**src/rtl/hdmi_island_scheduler_if.sv**
```systemverilog
// Link-side bundle between the video timing generator, packet sources and the
// HDMI island scheduler. The scheduler uses the master view; timing generator,
// packet sources and TMDS encoders use the slave view.
interface hdmi_island_scheduler_if #(
    parameter int NUM_REQ = 4
);
    logic                 de;
    logic [11:0]          blank_left;
    logic [NUM_REQ-1:0]   req;
    logic [8*NUM_REQ-1:0] req_type;
    logic [NUM_REQ-1:0]   grant;
    logic [2:0]           period;
    logic [3:0]           ctl;
    logic [7:0]           pkt_type;
    logic [4:0]           pkt_index;
    logic                 pkt_start;

    modport master (
        input  de, blank_left, req, req_type,
        output grant, period, ctl, pkt_type, pkt_index, pkt_start
    );

    modport slave (
        output de, blank_left, req, req_type,
        input  grant, period, ctl, pkt_type, pkt_index, pkt_start
    );
endinterface

```
**src/rtl/hdmi_island_scheduler.sv**
```systemverilog
// Per-pixel HDMI blanking sequencer: chooses control / data-island / video
// periods, round-robin arbitrates packet sources into islands that fit in the
// remaining blanking, and drives the encoder mode selects (registered, 1-cycle
// latency from de/blank_left/req).
//
// state   | meaning
// CTRL    | control period, counting toward the minimum before an island
// DI_PRE  | data-island preamble, CTL=0101
// DI_LGB  | data-island leading guard band
// DI_DATA | data-island packet pixels, grant pulses on pixel 0
// DI_TGB  | data-island trailing guard band
// VID_PRE | video preamble, CTL=0001
// VID_GB  | video leading guard band
// VIDEO   | active video
module hdmi_island_scheduler #(
    parameter int NUM_REQ      = 4,
    parameter int PREAMBLE_LEN = 8,
    parameter int GUARD_LEN    = 2,
    parameter int PACKET_LEN   = 32,
    parameter int MAX_PACKETS  = 18,
    parameter int MIN_CTRL     = 12
) (
    input  logic                    clk,
    input  logic                    rst,
    hdmi_island_scheduler_if.master bus
);
    typedef enum logic [2:0] {
        CTRL    = 3'd0,
        DI_PRE  = 3'd1,
        DI_LGB  = 3'd2,
        DI_DATA = 3'd3,
        DI_TGB  = 3'd4,
        VID_PRE = 3'd5,
        VID_GB  = 3'd6,
        VIDEO   = 3'd7
    } period_t;

    localparam int IDX_W = (NUM_REQ > 1) ? $clog2(NUM_REQ) : 1;

    // Start an island only if preamble, guards, one packet, the minimum
    // control gap and the video preamble/guard all still fit.
    localparam logic [11:0] FIT_MIN  = 12'(PREAMBLE_LEN + 2*GUARD_LEN + PACKET_LEN
                                           + MIN_CTRL + PREAMBLE_LEN + GUARD_LEN);
    // Another packet needs itself, the trailing guard and the same tail margin.
    localparam logic [11:0] CONT_MIN = 12'(PACKET_LEN + GUARD_LEN + MIN_CTRL
                                           + PREAMBLE_LEN + GUARD_LEN);
    localparam logic [11:0] GB_MAX   = 12'(GUARD_LEN);
    localparam logic [11:0] PRE_MAX  = 12'(GUARD_LEN + PREAMBLE_LEN);
    localparam logic [3:0]  PRE_LAST = 4'(PREAMBLE_LEN - 1);
    localparam logic [3:0]  GB_LAST  = 4'(GUARD_LEN - 1);
    localparam logic [4:0]  IDX_LAST = 5'(PACKET_LEN - 1);
    localparam logic [4:0]  PKT_MAX  = 5'(MAX_PACKETS);
    localparam logic [7:0]  CTRL_MIN = 8'(MIN_CTRL);

    period_t            period_q, period_d;
    logic [3:0]         ctl_q, ctl_d;
    logic [NUM_REQ-1:0] grant_q, grant_d;
    logic [7:0]         pkt_type_q, pkt_type_d;
    logic [4:0]         pkt_index_q, pkt_index_d;
    logic               pkt_start_q, pkt_start_d;
    logic [3:0]         phase_cnt_q, phase_cnt_d;
    logic [4:0]         pkt_cnt_q, pkt_cnt_d;
    logic [7:0]         ctrl_cnt_q, ctrl_cnt_d;
    logic [IDX_W-1:0]   rr_q, rr_d;
    logic               tg_violation_q, tg_violation_d;

    logic               arb_found;
    logic [IDX_W-1:0]   arb_idx;
    logic [IDX_W-1:0]   cand;
    logic               in_vid_gb, in_vid_pre;
    logic               island_fits, more_fits, take_pkt;
    logic               in_island, de_early, island_overlap;

    assign in_vid_gb   = (bus.blank_left != 12'd0) && (bus.blank_left <= GB_MAX);
    assign in_vid_pre  = (bus.blank_left > GB_MAX) && (bus.blank_left <= PRE_MAX);
    assign island_fits = (ctrl_cnt_q >= CTRL_MIN) && (|bus.req) && !bus.de
                         && (bus.blank_left >= FIT_MIN);
    assign more_fits   = arb_found && (pkt_cnt_q < PKT_MAX) && (bus.blank_left >= CONT_MIN);

    assign in_island      = period_q inside {DI_PRE, DI_LGB, DI_DATA, DI_TGB};
    assign de_early       = bus.de && (period_q != VID_GB) && (period_q != VIDEO);
    assign island_overlap = !bus.de && (in_vid_gb || in_vid_pre) && in_island;

    // Round-robin search from the pointer; the lowest offset with req set wins.
    always_comb begin
        arb_found = 1'b0;
        arb_idx   = '0;
        cand      = '0;
        for (int k = NUM_REQ - 1; k >= 0; k--) begin
            cand = IDX_W'((int'(rr_q) + k) % NUM_REQ);
            if (bus.req[cand]) begin
                arb_found = 1'b1;
                arb_idx   = cand;
            end
        end
    end

    // Next period, phase/packet counters and grant; the video path overrides all.
    always_comb begin
        period_d       = period_q;
        phase_cnt_d    = phase_cnt_q;
        pkt_cnt_d      = pkt_cnt_q;
        pkt_index_d    = '0;
        pkt_start_d    = 1'b0;
        grant_d        = '0;
        pkt_type_d     = pkt_type_q;
        rr_d           = rr_q;
        take_pkt       = 1'b0;

        if (bus.de) begin
            period_d = VIDEO;
        end else if (in_vid_gb) begin
            period_d = VID_GB;
        end else if (in_vid_pre) begin
            period_d = VID_PRE;
        end else begin
            case (period_q)
                CTRL: begin
                    if (island_fits) begin
                        period_d    = DI_PRE;
                        phase_cnt_d = PRE_LAST;
                    end
                end
                DI_PRE: begin
                    if (phase_cnt_q == 4'd0) begin
                        period_d    = DI_LGB;
                        phase_cnt_d = GB_LAST;
                    end else begin
                        phase_cnt_d = phase_cnt_q - 4'd1;
                    end
                end
                DI_LGB: begin
                    if (phase_cnt_q != 4'd0) begin
                        phase_cnt_d = phase_cnt_q - 4'd1;
                    end else if (arb_found) begin
                        take_pkt  = 1'b1;
                        pkt_cnt_d = 5'd1;
                    end else begin
                        // everyone withdrew after the fit check: close the island
                        period_d    = DI_TGB;
                        phase_cnt_d = GB_LAST;
                    end
                end
                DI_DATA: begin
                    if (pkt_index_q != IDX_LAST) begin
                        pkt_index_d = pkt_index_q + 5'd1;
                    end else if (more_fits) begin
                        take_pkt  = 1'b1;
                        pkt_cnt_d = pkt_cnt_q + 5'd1;
                    end else begin
                        period_d    = DI_TGB;
                        phase_cnt_d = GB_LAST;
                    end
                end
                DI_TGB: begin
                    if (phase_cnt_q == 4'd0) begin
                        period_d = CTRL;
                    end else begin
                        phase_cnt_d = phase_cnt_q - 4'd1;
                    end
                end
                default: period_d = CTRL;
            endcase

            if (take_pkt) begin
                period_d    = DI_DATA;
                pkt_start_d = 1'b1;
                grant_d     = NUM_REQ'(1) << arb_idx;
                pkt_type_d  = bus.req_type[{arb_idx, 3'b000} +: 8];
                rr_d        = IDX_W'((int'(arb_idx) + 1) % NUM_REQ);
            end
        end
    end

    // Mode selects, control-period counter and the sticky timing-violation flag.
    always_comb begin
        ctl_d = 4'b0000;
        if (period_d == DI_PRE) begin
            ctl_d = 4'b0101;
        end else if (period_d == VID_PRE) begin
            ctl_d = 4'b0001;
        end
        ctrl_cnt_d = 8'd0;
        if (period_d == CTRL) begin
            ctrl_cnt_d = (ctrl_cnt_q == 8'hFF) ? ctrl_cnt_q : ctrl_cnt_q + 8'd1;
        end
        tg_violation_d = tg_violation_q | de_early;
    end

    // State and registered outputs; reset aborts any island on the spot.
    always_ff @(posedge clk or posedge rst) begin
        if (rst) begin
            period_q       <= CTRL;
            ctl_q          <= '0;
            grant_q        <= '0;
            pkt_type_q     <= '0;
            pkt_index_q    <= '0;
            pkt_start_q    <= 1'b0;
            phase_cnt_q    <= '0;
            pkt_cnt_q      <= '0;
            ctrl_cnt_q     <= '0;
            rr_q           <= '0;
            tg_violation_q <= 1'b0;
        end else begin
            period_q       <= period_d;
            ctl_q          <= ctl_d;
            grant_q        <= grant_d;
            pkt_type_q     <= pkt_type_d;
            pkt_index_q    <= pkt_index_d;
            pkt_start_q    <= pkt_start_d;
            phase_cnt_q    <= phase_cnt_d;
            pkt_cnt_q      <= pkt_cnt_d;
            ctrl_cnt_q     <= ctrl_cnt_d;
            rr_q           <= rr_d;
            tg_violation_q <= tg_violation_d;
        end
    end

    // Runtime guards: de outside the video guard band is a timing-generator
    // fault; an island still running inside the video window is our own bug.
    always_ff @(posedge clk) begin
        if (!rst) begin
            assert (!de_early)
                else $warning("de raised outside VID_GB/VIDEO, island aborted");
            assert (!island_overlap)
                else $error("data island overlaps video preamble window");
        end
    end

    assign bus.period    = period_q;
    assign bus.ctl       = ctl_q;
    assign bus.grant     = grant_q;
    assign bus.pkt_type  = pkt_type_q;
    assign bus.pkt_index = pkt_index_q;
    assign bus.pkt_start = pkt_start_q;
endmodule

```
**src/flat_wrapper.sv**
```systemverilog
// flat-port wrapper written by rule: the top's interface ports become plain ports
module hdmi_island_scheduler_flat 
#(
    parameter int NUM_REQ      = 4,
    parameter int PREAMBLE_LEN = 8,
    parameter int GUARD_LEN    = 2,
    parameter int PACKET_LEN   = 32,
    parameter int MAX_PACKETS  = 18,
    parameter int MIN_CTRL     = 12
)
  (clk, rst, bus_de, bus_blank_left, bus_req, bus_req_type, bus_grant, bus_period, bus_ctl, bus_pkt_type, bus_pkt_index, bus_pkt_start);
  hdmi_island_scheduler_if #(.NUM_REQ(NUM_REQ)) bus_i ();
  input  logic clk;
  input  logic rst;
  input wire logic [$bits(bus_i.de)-1:0] bus_de;
  input wire logic [$bits(bus_i.blank_left)-1:0] bus_blank_left;
  input wire logic [$bits(bus_i.req)-1:0] bus_req;
  input wire logic [$bits(bus_i.req_type)-1:0] bus_req_type;
  output wire logic [$bits(bus_i.grant)-1:0] bus_grant;
  output wire logic [$bits(bus_i.period)-1:0] bus_period;
  output wire logic [$bits(bus_i.ctl)-1:0] bus_ctl;
  output wire logic [$bits(bus_i.pkt_type)-1:0] bus_pkt_type;
  output wire logic [$bits(bus_i.pkt_index)-1:0] bus_pkt_index;
  output wire logic [$bits(bus_i.pkt_start)-1:0] bus_pkt_start;
  assign bus_i.de = bus_de;
  assign bus_i.blank_left = bus_blank_left;
  assign bus_i.req = bus_req;
  assign bus_i.req_type = bus_req_type;
  assign bus_grant = bus_i.grant;
  assign bus_period = bus_i.period;
  assign bus_ctl = bus_i.ctl;
  assign bus_pkt_type = bus_i.pkt_type;
  assign bus_pkt_index = bus_i.pkt_index;
  assign bus_pkt_start = bus_i.pkt_start;
  hdmi_island_scheduler #(.NUM_REQ(NUM_REQ), .PREAMBLE_LEN(PREAMBLE_LEN), .GUARD_LEN(GUARD_LEN), .PACKET_LEN(PACKET_LEN), .MAX_PACKETS(MAX_PACKETS), .MIN_CTRL(MIN_CTRL)) u_core (.clk(clk), .rst(rst), .bus(bus_i));
endmodule
```
**config.mk**
```make
export PLATFORM = asap7
export DESIGN_NAME = hdmi_island_scheduler_flat
export DESIGN_NICKNAME = d
export VERILOG_FILES = /design/src/rtl/hdmi_island_scheduler_if.sv /design/src/rtl/hdmi_island_scheduler.sv /design/src/flat_wrapper.sv
export SDC_FILE = /design/constraint.sdc
export NUM_CORES = 1
export LEC_CHECK = 0
export BUFFER_PORTS_ARGS = -buffer_cell BUFx4_ASAP7_75t_R
export CAP_MARGIN = 30
export CORE_AREA = 1 1 10.4 10.6
export CORNER = BC
export CTS_CLUSTER_SIZE = 12
export DETAILED_ROUTE_END_ITERATION = 12
export DIE_AREA = 0 0 11.4 11.6
export PLACE_DENSITY = 0.78
export SYNTH_ARGS = -nofsm -noshare
export SYNTH_HDL_FRONTEND = slang
export SYNTH_SLANG_ARGS = --single-unit
```
**constraint.sdc**
```tcl
# times in ps, capacitances in fF
create_clock -name clk -period 235 [get_ports clk]
set_clock_uncertainty 10 [all_clocks]
set_input_delay 35.25 -clock clk [delete_from_list [all_inputs] [get_ports clk]]
set_output_delay 35.25 -clock clk [all_outputs]
set_load 5 [all_outputs]
```
==> results of run 1 <==
cell type report:
type | instances | area [um^2] | area share, %
multi-input cells | 217 | 23.1 | 38.4
inverters | 59 | 2.62 | 4.37
well taps | 70 | 2.04 | 3.40
flip-flops and latches | 42 | 15.9 | 26.5
repair buffers | 136 | 13.6 | 22.7
clock buffers | 8 | 0.889 | 1.48
tie cells | 44 | 1.92 | 3.20
placed cells by master, fill, tap and decap left out, drive strengths merged, types with 11 or more instances in the layout:
master     synthesis  layout
AND2              21      21
NAND2             13      13
INV               59      59
AND4              11      11
TIEHI              1      42
OR3               30      30
AO21              12      12
BUF               16     144
DFFASRHQN         42      42
NOR2              34      34
AND3              20      20
state kept, by name, indices dropped and copies added, names as in the netlist:
| name | count |
|---|---|
| u_core.bus.ctl | 2 |
| u_core.rr_q | 2 |
| u_core.bus.pkt_start | 1 |
| u_core.phase_cnt_q | 4 |
| u_core.bus.grant | 4 |
| u_core.ctrl_cnt_q | 8 |
| u_core.pkt_cnt_q | 5 |
| u_core.bus.pkt_type | 8 |
| u_core.bus.pkt_index | 5 |
| u_core.bus.period | 3 |
power breakdown:
part / total, W / switching [W] / internal [W]
clock network: 0.000171 / 0.0000853 / 0.0000862
logic: 0.000665 / 0.000339 / 0.000326
registers: 0.000345 / 0.0000493 / 0.000296
total: 0.00118 / 0.000474 / 0.000709
critical path: stages, from the launching register on:
cell and delay (ps):
DFFASRHQNx1 52, INVx2 16, AND3x2 29, AND5x1 32, OA211x2 27, BUFx6f 18, BUFx3 15, AND3x1 17
logic make-up (layout without fill, tap and decap cells):
logic type	count (synthesis)	in the layout
AOI/OAI and AO/OA	55	55
DFF	42	42
buffers and inverters	75	203
other	2	44
and+or+nand+nor	156	156
xor gates and xnor gates	6	6
stage by stage:
stage	cell area (um^2)	std cells	power [W]
4_1_cts	59.3	571	0.00118
2_1_floorplan	45.2	378	0.000842
6_report	60.1	576	0.00118
3_5_place_dp	57.7	555	0.00101
5_1_grt	60.1	576	0.00122
3_3_place_gp	57.7	555	0.00100
timing repair:
item | 4_1_cts | 5_1_grt
resized for setup | 1 | 8
cloned | 0 | 0
hold buffers | 0 | 0
setup buffers | 8 | 5
setup endpoints to repair | 17 | 18
pin swaps | 3 | 7
per-layer routing:
metal	part of all wire, %	wire length [um]	vias up
M2	34	298	1850
M3	51	456	199
M1	-	-	1413
M6	0	0	0
M7	0	0	-
M4	9.2	82	47
M5	5.7	51	0
path summary, 6_finish.rpt:
| kind | from | endpoint | slack (ps) |
|---|---|---|---|
| max | u_core.bus.period[0] | u_core.bus.grant[2] | 2 |
| min | bus_de | u_core.bus.period[0] | 5 |
| max reg2reg | u_core.bus.period[0] | u_core.bus.grant[2] | 2 |
| min reg2reg | u_core.ctrl_cnt_q[1] | u_core.ctrl_cnt_q[1] | 38 |
| max in group asynchronous | rst | u_core.phase_cnt_q[1] | 189 |
| min in group asynchronous | rst | u_core.bus.grant[3] | 8 |
==> results.ini, run 1 <==
[synthesis]
synth-adder-area-share_pct=0
netlist_area_um2=42.8
ys.flop_type=DFFASRHQNx1
synth_comb_area_leader=simple AND/OR/NAND/NOR gates
yosys_warnings=1
synth_compound_area_share_pct=16.9
yosysSeqAreaShare_pct=37.2
yosys.area_share.simple_pct=34.1
ys_ff_latch=42
yosysUniqueCellTypes=40
synth_area_leader_cell=DFFASRHQNx1
synthXorXnorAreaFrac_pct=2.25
syn_avg_cell_area_um2=0.127
yosysMostFrequentCell=INVx1
synthCells=336
synthArstFlopShare_pct=100
synth_commonest_cells=INVx1 (57), DFFASRHQNx1 (42), NOR2x1 (34)
synth_top_area_share_pct=37.2
yosys-top-cells-area=DFFASRHQNx1 (37%), NOR2x1 (6.9%), INVx1 (5.8%)

[sta]
rsz0062_at_grt=yes
holdWs_ps=5.06
fin_tns_setup_ps=0
final.setup.worst_slack_ps=2.22
period_share_pct=99.1
setup_viol=0
min_period_ps=233
slew_headroom_pct=79.2
final-hold-violation-count=0
worst_pin_slew_ps=66.7
drv_slew=0
fmax_mhz=4300

[placement]
hpwlAfterDp_um=721
portBuffers=73
pre_cts_ws_ps=-22.9
gp_congestion=0.565

[grt]
use_m4_pct=2.99
grt_pass1_vias=3433
grt-ovfl-total=0
grt_max_degree=36
m2_usage_pct=16.4
busiest_layer=M3
grt_pass1_wl_um=1500
use_m3_pct=18.1
grt_use_total_pct=8.42

[final_layout]
fillers=451
n_antenna_cell=0
post-route-util_pct=68.1
drive_above_1_share_pct=41.7
fin_nets=556
synthToLayoutAreaGrowth_pct=40.3

[clocking]
cts_tree=done
cts_buffers=5
clk_latency_ps=40
h-tree-depth=2
cts_buffer_depth=2
clk_pin_slew_ps=27
clock-sinks=42
clock-root-buffer=BUFx2

[job]
maxCapViolCount=0

[detailed_routing]
vias_per_cell=6.09
drtIter0Drc=70
drt_wl_total_um=889
wl_per_cell_um=1.54
dr_total_vias=3509
ant_nets=0
dr.pass1.iters=3
drc_errors=0

[die]
start_util_pct=48.5
rows=35
floorplan.die_area_um2=132
die_w_um=11.4
die_y_um=11.6
core_um2=88.3
num_io_pins=76

[hold_path]
min_path_type=in -> reg
worstHoldPathCells=3

[worst_setup_path]
arrival_ps=249
endpoint_kind=flip-flop
reg2regPathDepth=7
worstPathRequired_ps=251
start_kind=flip-flop
cp_max_fo=7
criticalPathCategory=reg -> reg

[run_status]
outcome=finished, final reports clean

[power_and_ir_drop]
p_per_area_nw_per_um2=19700
peakVddDrop_mv=5.79
p_leak_nw=38.0

Power figures use the tool's default switching activity.
==> inputs of run 2 (changes only) <==
--- a/config.mk
+++ b/config.mk
@@ -13,6 +13,7 @@
 export DETAILED_ROUTE_END_ITERATION = 12
 export DIE_AREA = 0 0 11.4 11.6
 export PLACE_DENSITY = 0.78
+export REMOVE_ABC_BUFFERS = 1
 export SYNTH_ARGS = -nofsm -noshare
 export SYNTH_HDL_FRONTEND = slang
 export SYNTH_SLANG_ARGS = --single-unit
==> results.ini, run 2 (synthesized netlist as in run 1, its figures left out) <==
[grt]
use_m3_pct=16.5
grt-ovfl-total=0
busiest_layer=M3
m2_usage_pct=15.2
grt_pass1_wl_um=1420
grt_use_total_pct=7.87
use_m4_pct=4.02
grt_pass1_vias=3406
grt_max_degree=43

[worst_setup_path]
reg2regPathDepth=8
crit_path_end=u_core.phase_cnt_q[0]
criticalPathCategory=reg -> reg
start_kind=flip-flop
crit_start=u_core.bus.period[1]
rr_endpoint=u_core.phase_cnt_q[0]
r2r_slack_ps=6
cp_max_fo=6
arrival_ps=248
worstPathRequired_ps=253
endpoint_kind=flip-flop
rr_startpoint=u_core.bus.period[1]

[sta]
rsz0062_at_grt=yes
holdWs_ps=2.78
final.setup.worst_slack_ps=5.73
setup_viol=0
final-hold-violation-count=0
fmax_mhz=4360
period_share_pct=97.6
drv_slew=0
slew_headroom_pct=68.3
fin_tns_setup_ps=0
min_period_ps=229
worst_pin_slew_ps=101

[detailed_routing]
dr.pass1.iters=3
vias_per_cell=6.03
drc_errors=0
drt_wl_total_um=843
wl_m3_um=428
ant_nets=0
wl_m4_um=96
drtIter0Drc=91
dr_total_vias=3425
wl_per_cell_um=1.48
m2Wirelength_um=278

[clocking]
clock-sinks=42
clk_pin_slew_ps=31
clk_latency_ps=41
cts_buffer_depth=2
clock-root-buffer=BUFx2
h-tree-depth=2
cts_buffers=5
cts_tree=done

[job]
maxCapViolCount=0

[die]
rows=35
core_um2=88.3
num_io_pins=76
floorplan.die_area_um2=132
start_util_pct=48.5
die_y_um=11.6
die_w_um=11.4

[final_layout]
synthToLayoutAreaGrowth_pct=38.9
final_common_cell=BUFx4
post-route-util_pct=67.4
design_area_um2=59.5
fin_nets=548
drive_above_1_share_pct=40.8
layout_common_cells=BUFx4 (73), INVx1 (57), BUFx3 (43)
n_antenna_cell=0

[placement]
portBuffers=73
gp_congestion=0.610
pre_cts_ws_ps=-23.8
hpwlAfterDp_um=686
placed_cell_area_um2=57.3

[hold_path]
min-delay-start=bus_de
min_path_type=in -> reg

[power_and_ir_drop]
p_leak_nw=37.2
peakVddDrop_mv=5.49
p_per_area_nw_per_um2=20000

[run_status]
outcome=finished, final reports clean

## run 2: how the worst min path moves through the flow
stage | end | slack, ps | cells after the start
detailed placement | u_core.ctrl_cnt_q[1] | 38 | 2
global placement | u_core.ctrl_cnt_q[1] | 37 | 2
finish | u_core.bus.period[0] | 3 | 3
CTS | u_core.bus.period[0] | 2 | 3
global route | u_core.bus.period[0] | 1 | 3
floorplan | u_core.bus.period[0] | 29 | 2
## run 2: routing by layer
metal  share of wire (%)  up-vias
M2                    33     1792
M4                    11       39
M5                   4.7        0
M3                    51      197
M7                     0        -
M6                     0        0
M1                     -     1397
## run 2: through the flow
step / std cells / total power (W)
after global routing: 568 / 0.00123
after floorplan: 362 / 0.000823
after detailed placement: 553 / 0.00100
after global placement: 553 / 0.000993
final: 568 / 0.00119
after CTS: 565 / 0.00119
## run 2: cell type report
type                    instances  area (um^2)
repair buffers                128         12.9
flip-flops and latches         42         15.9
well taps                      70         2.04
tie cells                      44         1.92
inverters                      59         2.61
clock inverters                 1        0.321
multi-input cells             217         23.0
clock buffers                   7        0.831
fillers                       456         28.8
## run 2: critical path, stage by stage, from the launching register on
cell and delay [ps]:
DFFASRHQNx1 53, INVx2 8, BUFx3 17, AND4x1 14, AO32x1 29, OR5x1 43, BUFx3 19, NAND2x1 7
AND2x2 15
## run 2: repair_timing
item | CTS | global route
setup buffers | 4 | 3
gates resized for setup | 2 | 8
endpoints found under the hold margin | 0 | 0
hold buffers | 0 | 0
endpoints found under the setup margin | 14 | 21
pin swaps | 1 | 7
## run 2: power by group
| group | switching, W | total (W) | internal [W] | leakage [nW] |
|---|---|---|---|---|
| Combinational | 0.000332 | 0.000654 | 0.000322 | 31.8 |
| Clock | 0.0000959 | 0.000187 | 0.0000913 | 0.768 |
| Sequential | 0.0000520 | 0.000348 | 0.000296 | 4.67 |
==> inputs of run 3 (changes only) <==
--- a/config.mk
+++ b/config.mk
@@ -5,10 +5,12 @@
 export SDC_FILE = /design/constraint.sdc
 export NUM_CORES = 1
 export LEC_CHECK = 0
+export ABC_CLOCK_PERIOD_IN_PS = 235
 export BUFFER_PORTS_ARGS = -buffer_cell BUFx4_ASAP7_75t_R
 export CAP_MARGIN = 30
 export CORE_AREA = 1 1 10.4 10.6
 export CORNER = BC
+export CTS_BUF_LIST = BUFx4_ASAP7_75t_R
 export CTS_CLUSTER_SIZE = 12
 export DETAILED_ROUTE_END_ITERATION = 12
 export DIE_AREA = 0 0 11.4 11.6
@@ -17,3 +19,4 @@
 export SYNTH_ARGS = -nofsm -noshare
 export SYNTH_HDL_FRONTEND = slang
 export SYNTH_SLANG_ARGS = --single-unit
+export TNS_END_PERCENT = 1
==> results.ini, run 3 (synthesized netlist as in run 1, its figures left out) <==
[worst_setup_path]
arrival_ps=248
start_kind=flip-flop
endpoint_kind=flip-flop
crit_start=u_core.phase_cnt_q[0]
rr_startpoint=u_core.phase_cnt_q[0]
criticalPathCategory=reg -> reg
slowest_delay_ps=51
crit_slowest_cell=DFFASRHQNx1
worstPathCellList=AND4x2, OR3x1, AO21x1, OA21x2, AND4x1, AND4x1
cp_max_fo=9
reg2regPathDepth=6
worstPathRequired_ps=254
critical_path.most_common_cell=AND4x1

[clocking]
cts_buffer_depth=2
h-tree-depth=2
clk_latency_ps=44
clk_pin_slew_ps=21
cts_buffers=5
cts_tree=done
clock-root-buffer=BUFx4
clock-sinks=42

[final_layout]
fillers=453
synthToLayoutAreaGrowth_pct=38.4
layout_common_cells=BUFx4 (78), INVx1 (57), BUFx3 (45)
fin_nets=549
drive_above_1_share_pct=40.7
n_antenna_cell=0
final_common_cell=BUFx4

[hold_path]
min-delay-start=bus_de
worstHoldPathCells=3
min_path_type=in -> reg

[sta]
worst_pin_slew_ps=102
holdWs_ps=2.00
setup_viol=0
final-hold-violation-count=0
slew_headroom_pct=68.1
min_period_ps=228
rsz0062_at_grt=no
drv_slew=0
period_share_pct=97.1
fmax_mhz=4380

[die]
rows=35
num_io_pins=76
die_w_um=11.4
die_y_um=11.6
core_um2=88.3
floorplan.die_area_um2=132
start_util_pct=48.5

[power_and_ir_drop]
p_comb_share_pct=56.5
power.net_switching_w=0.000480
p_total_w=0.00116
peakVddDrop_mv=5.43
p_clk_share_pct=13.3
p_leak_nw=36.9
p_sw_share_pct=41.5
p_per_area_nw_per_um2=19500
p_int_w=0.000676
p_seq_share_pct=30.2

[detailed_routing]
dr_total_vias=3430
drtIter0Drc=90
drc_errors=0
dr.pass1.iters=4
drt_wl_total_um=849
wl_per_cell_um=1.49
vias_per_cell=6.03
ant_nets=0

[placement]
hpwlAfterDp_um=686
portBuffers=73
gp_congestion=0.610

[grt]
grt-ovfl-total=0
grt_max_degree=43
grt_use_total_pct=7.89
grt_pass1_wl_um=1420
grt_pass1_vias=3386

[job]
maxCapViolCount=0

[run_status]
outcome=finished, final reports clean

-- run 3: changes by cell type in the layout (fill, tap and decap cells not counted), sizes merged --
cell / previous run / this run
INV: 59 / 61
BUF: 135 / 134
-- run 3: through the flow --
| step | setup WS, ps | instances | util, % | setup TNS [ps] | cell area [um^2] |
|---|---|---|---|---|---|
| 3_3_place_gp | -22.2 | 553 | 64.9 | -400 | 57.3 |
| 4_1_cts | 2.35 | 564 | 66.5 | 0 | 58.7 |
| 6_report | 6.82 | 569 | 67.2 | 0 | 59.3 |
| 5_1_grt | 0.360 | 569 | 67.2 | 0 | 59.3 |
| 3_5_place_dp | -23.8 | 553 | 64.9 | -419 | 57.3 |
| 2_1_floorplan | -52.8 | 362 | - | -834 | 43.3 |
-- run 3: final timing paths --
path / endpoint / slack (ps)
worst max-delay path: u_core.ctrl_cnt_q[4] / 7
worst min-delay path: u_core.bus.period[0] / 2
worst max register to register: u_core.ctrl_cnt_q[4] / 7
worst min register to register: u_core.ctrl_cnt_q[1] / 38
max in group asynchronous: u_core.bus.pkt_index[3] / 176
min in group asynchronous: u_core.bus.pkt_type[5] / 7
-- run 3: final cells by class --
cell class,count,area [um^2],area share [%]
Timing Repair Buffer,129,12.9,21.7
Inverter,59,2.61,4.40
Tie cell,44,1.92,3.25
Sequential cell,42,15.9,26.9
Clock buffer,5,0.510,0.861
Clock inverter,3,0.437,0.738
Multi-Input combinational cell,217,22.9,38.7
Tap cell,70,2.04,3.44
-- run 3: routing by layer --
metal / vias to the layer above / global-route usage (%) / wire (um)
M1: 1399 / - / -
M6: 0 / 0 / 0
M2: 1798 / 15.1 / 273
M3: 194 / 16.6 / 436
M7: - / 0 / 0
M5: 0 / 2.65 / 39
M4: 39 / 4.14 / 99
-- run 3: power groups by stage --
stage	combinational [W]	sequential (W)	clock (W)
global route	0.000683	0.000353	0.000162
finish	0.000653	0.000349	0.000154
global placement	0.000637	0.000355	0
floorplan	0.000457	0.000367	0
detailed placement	0.000644	0.000356	0
CTS	0.000648	0.000351	0.000154
-- run 3: timing repair --
item	4_1_cts	5_1_grt
cloned	0	1
setup buffers	3	4
hold buffers	0	0
pin swaps	1	5
setup endpoints to repair	12	13
gates resized for setup	3	3
-- run 3: critical path: cells and delay by family, from the launching register on --
family	cells	cell delay, ps
compound gates	2	31
flops	1	51
simple gates	4	121
